## config.mk

```make
export PLATFORM = asap7
export DESIGN_NAME = apb_timer_mch_flat
export DESIGN_NICKNAME = d
export VERILOG_FILES = /design/src/rtl/apb_timer_mch_if.sv /design/src/rtl/apb_timer_mch.sv /design/src/flat_wrapper.sv
export SDC_FILE = /design/constraint.sdc
export NUM_CORES = 1
export LEC_CHECK = 0
export ABC_AREA = 1
export BUFFER_PORTS_ARGS = -buffer_cell BUFx2_ASAP7_75t_R
export CORE_MARGIN = 1
export CORE_UTILIZATION = 35
export CORNER = TC
export DETAILED_ROUTE_END_ITERATION = 12
export PLACE_DENSITY_LB_ADDON = 0.1
export SETUP_SLACK_MARGIN = 15.0
export SYNTH_ARGS = -nofsm -noshare
export SYNTH_HDL_FRONTEND = slang
export SYNTH_SLANG_ARGS = --single-unit
```

## constraint.sdc

```tcl
# times in ps, capacitances in fF
create_clock -name pclk -period 830 [get_ports pclk]
set_input_delay 41.5 -clock pclk [delete_from_list [all_inputs] [get_ports pclk]]
set_output_delay 41.5 -clock pclk [all_outputs]
set_load 5 [all_outputs]
```

## src/rtl/apb_timer_mch_if.sv

```systemverilog
// APB bus bundle between a peripheral-bus master and the apb_timer_mch slave.
interface apb_timer_mch_if;
    logic        psel;
    logic        penable;
    logic        pwrite;
    logic [7:0]  paddr;
    logic [31:0] pwdata;
    logic [31:0] prdata;
    logic        pready;
    logic        pslverr;

    modport master (
        output psel, penable, pwrite, paddr, pwdata,
        input  prdata, pready, pslverr
    );

    modport slave (
        input  psel, penable, pwrite, paddr, pwdata,
        output prdata, pready, pslverr
    );
endinterface

```

## src/rtl/apb_timer_mch.sv

```systemverilog
// Multi-channel APB up/down timer with shared prescaler, auto-reload and sticky flags.
// Optional macro TIMER_IRQ_EN: enables OVIE/UDIE storage and the irq outputs.
module apb_timer_mch #(
    parameter int CNT_W  = 8,
    parameter int NUM_CH = 2
) (
    input  logic              pclk,
    input  logic              presetn,
    apb_timer_mch_if.slave    apb,
    output logic [NUM_CH-1:0] irq
);
    localparam logic [4:0]       NUM_CH_L = 5'(NUM_CH);
    localparam logic [CNT_W-1:0] CNT_MAX  = '1;
`ifdef TIMER_IRQ_EN
    localparam logic [7:0]       TCR_MASK = 8'hFF;
`else
    localparam logic [7:0]       TCR_MASK = 8'hF3;
`endif

    logic [3:0]       presc_q;
    logic [CNT_W-1:0] tdr_q [NUM_CH];
    logic [CNT_W-1:0] tdr_d [NUM_CH];
    logic [CNT_W-1:0] cnt_q [NUM_CH];
    logic [CNT_W-1:0] cnt_d [NUM_CH];
    logic [7:0]       tcr_q [NUM_CH];
    logic [7:0]       tcr_d [NUM_CH];
    logic [1:0]       tsr_q [NUM_CH];
    logic [1:0]       tsr_d [NUM_CH];

    logic [3:0]  ch_sel;
    logic [1:0]  reg_sel;
    logic        addr_err;
    logic        wr_err;
    logic        acc_err;
    logic        wr_en;
    logic [31:0] rd_val;
    logic        unused_pwdata;

    assign ch_sel   = apb.paddr[7:4];
    assign reg_sel  = apb.paddr[3:2];
    assign addr_err = ({1'b0, ch_sel} >= NUM_CH_L) || (apb.paddr[1:0] != 2'b00);
    assign wr_err   = apb.pwrite && (reg_sel == 2'd3);
    assign acc_err  = addr_err || wr_err;
    assign wr_en    = apb.psel && apb.penable && apb.pwrite && !acc_err;
    assign unused_pwdata = ^apb.pwdata;

    // Prescaler tap for divide-by-2/4/8/16: low log2(N) bits all ones.
    function automatic logic tick_f(input logic [1:0] cks, input logic [3:0] p);
        case (cks)
            2'd0:    return p[0];
            2'd1:    return &p[1:0];
            2'd2:    return &p[2:0];
            default: return &p;
        endcase
    endfunction

    always_comb begin
        for (int c = 0; c < NUM_CH; c++) begin
            tdr_d[c] = tdr_q[c];
            tcr_d[c] = tcr_q[c];
            tsr_d[c] = tsr_q[c];
            cnt_d[c] = cnt_q[c];
            if (wr_en && (ch_sel == 4'(c))) begin
                case (reg_sel)
                    2'd0:    tdr_d[c] = apb.pwdata[CNT_W-1:0];
                    2'd1:    tcr_d[c] = apb.pwdata[7:0] & TCR_MASK;
                    2'd2:    tsr_d[c] = tsr_q[c] & apb.pwdata[1:0];
                    default: ;
                endcase
            end
            // Counter uses the old TDR on reload and flag sets override a W0C clear.
            if (tcr_q[c][7]) begin
                cnt_d[c] = tdr_q[c];
            end else if (tcr_q[c][4] && tick_f(tcr_q[c][1:0], presc_q)) begin
                if (tcr_q[c][5]) begin
                    if (cnt_q[c] == '0) begin
                        cnt_d[c]    = tcr_q[c][6] ? tdr_q[c] : CNT_MAX;
                        tsr_d[c][1] = 1'b1;
                    end else begin
                        cnt_d[c] = cnt_q[c] - CNT_W'(1);
                    end
                end else begin
                    if (cnt_q[c] == CNT_MAX) begin
                        cnt_d[c]    = tcr_q[c][6] ? tdr_q[c] : '0;
                        tsr_d[c][0] = 1'b1;
                    end else begin
                        cnt_d[c] = cnt_q[c] + CNT_W'(1);
                    end
                end
            end
        end
    end

    always_ff @(posedge pclk or negedge presetn) begin
        if (!presetn) begin
            presc_q <= '0;
            for (int c = 0; c < NUM_CH; c++) begin
                tdr_q[c] <= '0;
                tcr_q[c] <= '0;
                tsr_q[c] <= '0;
                cnt_q[c] <= '0;
            end
        end else begin
            presc_q <= presc_q + 4'd1;
            for (int c = 0; c < NUM_CH; c++) begin
                tdr_q[c] <= tdr_d[c];
                tcr_q[c] <= tcr_d[c];
                tsr_q[c] <= tsr_d[c];
                cnt_q[c] <= cnt_d[c];
            end
        end
    end

    always_comb begin
        rd_val = '0;
        for (int c = 0; c < NUM_CH; c++) begin
            if (ch_sel == 4'(c)) begin
                case (reg_sel)
                    2'd0:    rd_val = 32'(tdr_q[c]);
                    2'd1:    rd_val = 32'(tcr_q[c]);
                    2'd2:    rd_val = 32'(tsr_q[c]);
                    default: rd_val = 32'(cnt_q[c]);
                endcase
            end
        end
    end

    assign apb.prdata  = (apb.psel && !apb.pwrite && !acc_err) ? rd_val : '0;
    assign apb.pslverr = apb.psel && apb.penable && acc_err;
    assign apb.pready  = 1'b1;

`ifdef TIMER_IRQ_EN
    always_comb begin
        irq = '0;
        for (int c = 0; c < NUM_CH; c++) begin
            irq[c] = (tsr_q[c][0] & tcr_q[c][3]) | (tsr_q[c][1] & tcr_q[c][2]);
        end
    end
`else
    assign irq = '0;
`endif
endmodule

```

## src/flat_wrapper.sv

```systemverilog
// flat-port wrapper written by rule: the top's interface ports become plain ports
module apb_timer_mch_flat 
#(
    parameter int CNT_W  = 8,
    parameter int NUM_CH = 2
)
  (pclk, presetn, irq, apb_psel, apb_penable, apb_pwrite, apb_paddr, apb_pwdata, apb_prdata, apb_pready, apb_pslverr);
  apb_timer_mch_if apb_i ();
  input  logic pclk;
  input  logic presetn;
  output logic [NUM_CH-1:0] irq;
  input wire logic [$bits(apb_i.psel)-1:0] apb_psel;
  input wire logic [$bits(apb_i.penable)-1:0] apb_penable;
  input wire logic [$bits(apb_i.pwrite)-1:0] apb_pwrite;
  input wire logic [$bits(apb_i.paddr)-1:0] apb_paddr;
  input wire logic [$bits(apb_i.pwdata)-1:0] apb_pwdata;
  output wire logic [$bits(apb_i.prdata)-1:0] apb_prdata;
  output wire logic [$bits(apb_i.pready)-1:0] apb_pready;
  output wire logic [$bits(apb_i.pslverr)-1:0] apb_pslverr;
  assign apb_i.psel = apb_psel;
  assign apb_i.penable = apb_penable;
  assign apb_i.pwrite = apb_pwrite;
  assign apb_i.paddr = apb_paddr;
  assign apb_i.pwdata = apb_pwdata;
  assign apb_prdata = apb_i.prdata;
  assign apb_pready = apb_i.pready;
  assign apb_pslverr = apb_i.pslverr;
  apb_timer_mch #(.CNT_W(CNT_W), .NUM_CH(NUM_CH)) u_core (.pclk(pclk), .presetn(presetn), .apb(apb_i), .irq(irq));
endmodule
```

==> impl_metrics.json, run 1 <==
{
  "io_pins": 81,
  "required_ps": 789,
  "holdWs_ps": 3.50,
  "fp.dieW_um": 16.3,
  "dr.pass1.iters": 4,
  "cts_buffers": 5,
  "cts.clk_slew.worst_paths_ps": 31,
  "fin_nets": 699,
  "yosysWarnings": 1,
  "tightest_slew_ps": 252,
  "setup_tns_ps": 0,
  "grt-ovfl-total": 0,
  "port_buffers": 29,
  "wl_per_cell_um": 2.11,
  "synth_top_area_share_pct": 27.4,
  "leakagePower_nw": 63.3,
  "synth-main-ff-cell": "DFFASRHQNx1",
  "area.sequential_um2": 19.7,
  "fin_skew_ps": 4.50,
  "outcome": "finished, final reports clean",
  "insertion_delay_ps": 62,
  "critPathMaxStageDelay_ps": 93,
  "die_y_um": 16.3,
  "clock-sinks": 52,
  "route.vias.total": 4983,
  "layout_common_cells": "NAND2x1 (103), INVx1 (69), NOR2x1 (54)",
  "initial_core_util_pct": 35.9,
  "yosysSeqAreaShare_pct": 27.4,
  "syn_area_um2": 71.9,
  "rsz0062_at_grt": "false",
  "grt_max_degree": 53,
  "multi_input_area_um2": 44.1,
  "drtIter0Drc": 147,
  "cp-start-kind": "flip-flop",
  "syn_to_final_growth_pct": 6.62,
  "core.rowCount": 52,
  "netlist_instances": 598,
  "avgViaCountPerCell": 6.57,
  "cts-root-buf": "BUFx4",
  "grt_usage_pct": 7.45,
  "ctsResizeCount": 0,
  "fill_cells": 1055,
  "finalSetupViolCount": 0,
  "layout_commonest_cell": "NAND2x1",
  "postCtsSetupRepairBufs": 0,
  "period_share_pct": 46.9,
  "drcViolationCount": 0,
  "crit_path_end_kind": "output pin",
  "maxCapViolations": 0,
  "drive_gt1_share_pct": 14.5,
  "fin_crit_ps": 389,
  "grt_pass1_wl_mm": 2.51,
  "avgSynthCellArea_um2": 0.120,
  "critPathSlowestCell": "DFFASRHQNx1",
  "cts_tree": "done",
  "critPathKind": "reg2out",
  "drv_slew": 0,
  "synth_cell_types": 31,
  "finalWeightedCongestion": 0.555,
  "utilization_pct": 38.3,
  "dp_hpwl_mm": 1.19,
  "relSlewSlack_pct": 21.3,
  "critical_path.max_fanout": 8,
  "ir_drop_v": 0.000829,
  "grt_pass1_vias": 4738,
  "max_freq_mhz": 2570,
  "arrival_ps": 347,
  "async_flop_share_pct": 100,
  "n_antenna_cell": 0,
  "ctsHtreeMaxLevel": 2,
  "post-synth-top-area-cell": "DFFASRHQNx1",
  "ys_ff_latch": 52,
  "powerDensity_nw_per_um2": 1670,
  "core-area_um2": 200,
  "die_area_um2": 267,
  "drtAntennaViolNets": 0,
  "clock_path_buffers": 2,
  "synth_area_leaders": "DFFASRHQNx1 (27%), NAND2x1 (13%), NAND3x1 (8.0%)",
  "wl_mm": 1.60,
  "min-delay-path-class": "in2reg",
  "ctsHoldBuffers": 0,
  "hold_viol_final": 0,
  "cp_cell_sequence": "INVx1 > AO22x1 > AO21x1 > NAND2x1 > AOI21x1 > BUFx2"
}
-- area by class of cell --
cell class	count	area share [%]
tie cells	79	4.51
repair buffers	32	3.10
clock buffers	5	0.666
multi-input cells	411	57.5
well taps	104	3.96
clock inverters	2	0.266
inverters	73	4.24
flip-flops and latches	52	25.7
-- registers in the layout, summed over array words and instances (netlist names) --
| name | count |
|---|---|
| u_core.cnt_q | 16 |
| u_core.presc_q | 4 |
| u_core.tcr_q | 12 |
| u_core.tdr_q | 16 |
| u_core.tsr_q | 4 |
-- cells in the mapped netlist, types with 8 or more instances --
master	number
INVx1	69
OA21x2	8
AO21x1	42
AOI21x1	43
XOR2x2	12
NAND3x1	36
AO22x1	21
NAND2x1	103
DFFASRHQNx1	52
NOR2x1	54
AND2x2	23
OAI21x1	34
OR3x1	8
BUFx2	49
-- through the flow --
stage          instances  area [um^2]  setup slack (ps)  power [mW]
2_1_floorplan        675         75.2               546      0.0874
3_5_place_dp         751         75.9               489      0.0901
3_3_place_gp         751         75.9               491      0.0901
4_1_cts              758         76.6               434       0.129
5_1_grt              758         76.6               423       0.133
6_report             758         76.6               441       0.128
-- metal layers --
| metal | global-route usage [%] | routed length (um) | vias up |
|---|---|---|---|
| M2 | 19.5 | 740 | 2856 |
| M4 | 2.00 | 116 | 17 |
| M3 | 13.7 | 720 | 180 |
| M6 | 0 | 0 | 0 |
| M7 | 0 | 0 | - |
| M5 | 1.11 | 20 | 0 |
| M1 | - | - | 1930 |
-- critical path, delay by kind of cell (launching register included) --
family,cells,cell delay (ps)
buffers and inverters,2,93
DFF,1,93
and+or+nand+nor,1,14
AOI/OAI and AO/OA,3,83
-- logic make-up after synthesis --
kind of cell,Yosys count,share of synthesized area (%)
other,2,0.122
AND/OR/NAND/NOR,245,34.7
XOR/XNOR,13,2.90
AO/OA/AOI/OAI,153,23.7
flip-flops,52,27.4
buffers and inverters,133,11.1
-- path summary, 6_finish.rpt --
path,end,start,slack (ps),depth (start not counted)
worst max-delay path,apb_prdata[6],u_core.tcr_q[6]$_DFFE_PN0P_,441,6
worst min-delay path,u_core.tdr_q[11]$_DFFE_PN0P_,apb_pwdata[3],3,3
worst max register to register,u_core.cnt_q[13]$_DFFE_PN0P_,u_core.presc_q[0]$_DFF_PN0_,492,8
worst min register to register,u_core.tsr_q[3]$_DFF_PN0_,u_core.tsr_q[3]$_DFF_PN0_,64,3
max in group asynchronous,u_core.cnt_q[14]$_DFFE_PN0P_,presetn,755,1
min in group asynchronous,u_core.cnt_q[6]$_DFFE_PN0P_,presetn,23,1
-- power by group --
part	internal, mW	leakage (nW)	switching, mW	total, mW
sequential	0.0624	10.6	0.000677	0.0631
clock	0.0126	0.853	0.0272	0.0398
combinational	0.00635	51.8	0.0184	0.0248
Power figures use the tool's default switching activity.
==> inputs of run 2 (changes only) <==
clock period = 369 ps   (was 830 ps; I/O delays follow)
==> run 2 against run 1 <==
Against the previous run: sequential power is 120% higher; cell count up 3.8%; via count rose by 2.5%; highest routed layer unchanged; combinational power rose by 140%; core utilization rose by 1.3 points; clock power up 140%; setup slack got worse by 410 ps; die area unchanged; largest power group unchanged; total power grew 130%; clock-buffer cell count is 1 higher; flip-flop and latch count unchanged; sequential share of layout area shrank 0.85 points.
==> impl_metrics.json, run 2 (synthesized netlist as in run 1, its figures left out) <==
{
  "cts.clk_slew.worst_paths_ps": 34,
  "syn_to_final_growth_pct": 10.3,
  "io_pins": 81,
  "ctsHtreeMaxLevel": 2,
  "core.rowCount": 52,
  "rsz0062_at_grt": "false",
  "grt-ovfl-total": 0,
  "fin_nets": 727,
  "relSlewSlack_pct": 55.7,
  "powerDensity_nw_per_um2": 3740,
  "clock_path_buffers": 2,
  "tightest_slew_ps": 142,
  "multi_input_area_um2": 44.1,
  "layout_commonest_cell": "NAND2x1",
  "grt_max_degree": 36,
  "initial_core_util_pct": 35.9,
  "place_inst": 763,
  "finalSetupViolCount": 0,
  "required_ps": 351,
  "cts-root-buf": "BUFx4",
  "holdWs_ps": 5.29,
  "grt_pass1_vias": 4657,
  "area.sequential_um2": 19.7,
  "dr.pass1.iters": 3,
  "wl_per_cell_um": 2.07,
  "cp-start-kind": "flip-flop",
  "drv_slew": 0,
  "utilization_pct": 39.6,
  "wl_mm": 1.63,
  "fin_skew_ps": 3.84,
  "avgViaCountPerCell": 6.49,
  "fill_cells": 1089,
  "instances_no_fill": 787,
  "core-area_um2": 200,
  "layout_common_cells": "NAND2x1 (103), INVx1 (69), NOR2x1 (54)",
  "hold_viol_final": 0,
  "ir_drop_v": 0.00159,
  "finalWeightedCongestion": 0.552,
  "die_area_um2": 267,
  "fin_area_um2": 79.2,
  "finalWorstSetupSlack_ps": 30.1,
  "clock-sinks": 52,
  "critPathSlowestCell": "DFFASRHQNx1",
  "critPathKind": "reg2out",
  "grt_pass1_wl_mm": 2.51,
  "period_share_pct": 91.8,
  "outcome": "finished, final reports clean",
  "leakagePower_nw": 67.2,
  "port_buffers": 29,
  "dpl_cell_area_um2": 77.0,
  "cp_cell_sequence": "INVx2 > BUFx3 > AO22x1 > AO21x1 > NAND2x1 > AOI21x1 > BUFx2",
  "cts_tree": "done",
  "drtIter0Drc": 118,
  "drtAntennaViolNets": 0,
  "critical_path.max_fanout": 14,
  "fin_crit_ps": 339,
  "max_freq_mhz": 2950,
  "insertion_delay_ps": 63,
  "crit_path_end_kind": "output pin",
  "setup_tns_ps": 0,
  "grt_usage_pct": 7.46,
  "route.vias.total": 5106,
  "maxCapViolations": 0,
  "dp_hpwl_mm": 1.22,
  "min-delay-path-class": "in2reg",
  "arrival_ps": 320,
  "drive_gt1_share_pct": 18.2,
  "drcViolationCount": 0,
  "cts_buffers": 5,
  "critPathMaxStageDelay_ps": 78,
  "fp.dieW_um": 16.3,
  "r2r_setup_slack_ps": 66,
  "n_antenna_cell": 0,
  "ctsResizeCount": 0,
  "power_mw": 0.297,
  "die_y_um": 16.3,
  "largestRegisters": "u_core.cnt_q (16), u_core.tdr_q (16), u_core.tcr_q (12)",
  "dp_slack_ps": 67.6
}
## run 2: changes by cell type in the layout (fill, tap and decap cells not counted)
cell | previous run | this run
CKINVDCx5p33 | 0 | 1
INVx4 | 1 | 0
BUFx3 | 3 | 17
BUFx6f | 0 | 1
BUFx2 | 29 | 43
## run 2: final cells by class
type                    instances  share of cell area (%)
clock buffers                   6                   0.736
clock inverters                 2                   0.552
flip-flops and latches         52                    24.9
repair buffers                 60                    5.93
inverters                      73                    4.10
tie cells                      79                    4.36
well taps                     104                    3.83
multi-input cells             411                    55.6
## run 2: per-layer routing
metal | vias up | track usage (%) | routed length (um) | part of all wire [%]
M6 | 0 | 0 | 0 | 0
M5 | 0 | 1.12 | 20 | 1.2
M2 | 2928 | 20.1 | 795 | 49
M1 | 1987 | - | - | -
M4 | 17 | 1.94 | 98 | 6.0
M3 | 174 | 13.3 | 717 | 44
M7 | - | 0 | 0 | 0
## run 2: power by group
group	total, mW	internal, mW	switching (mW)	leakage [nW]
registers	0.141	0.140	0.00130	10.6
logic	0.0593	0.0168	0.0424	55.6
clock network	0.0959	0.0316	0.0643	0.961
## run 2: path summary, 6_finish.rpt
check                      cells past startpoint                            to                        start
max in group asynchronous                      4  u_core.cnt_q[11]$_DFFE_PN0P_                      presetn
min in group asynchronous                      4   u_core.cnt_q[5]$_DFFE_PN0P_                      presetn
max                                            7                 apb_prdata[7]  u_core.tcr_q[7]$_DFFE_PN0P_
min                                            4   u_core.tdr_q[7]$_DFFE_PN0P_                apb_pwdata[7]
min reg2reg                                    3     u_core.tsr_q[1]$_DFF_PN0_    u_core.tsr_q[1]$_DFF_PN0_
max reg2reg                                    7   u_core.cnt_q[8]$_DFFE_PN0P_  u_core.cnt_q[8]$_DFFE_PN0P_
## run 2: repair_timing
item                                    CTS  global route
setup buffers                             0             3
endpoints found under the setup margin    0             2
hold buffers                             13             0
endpoints found under the hold margin    45             0
## run 2: critical path: cells and delay by family, from the launching register on
kind / cells / cell delay, ps
compound gates: 3 / 77
buf+inv: 3 / 87
flops: 1 / 78
simple gates: 1 / 15
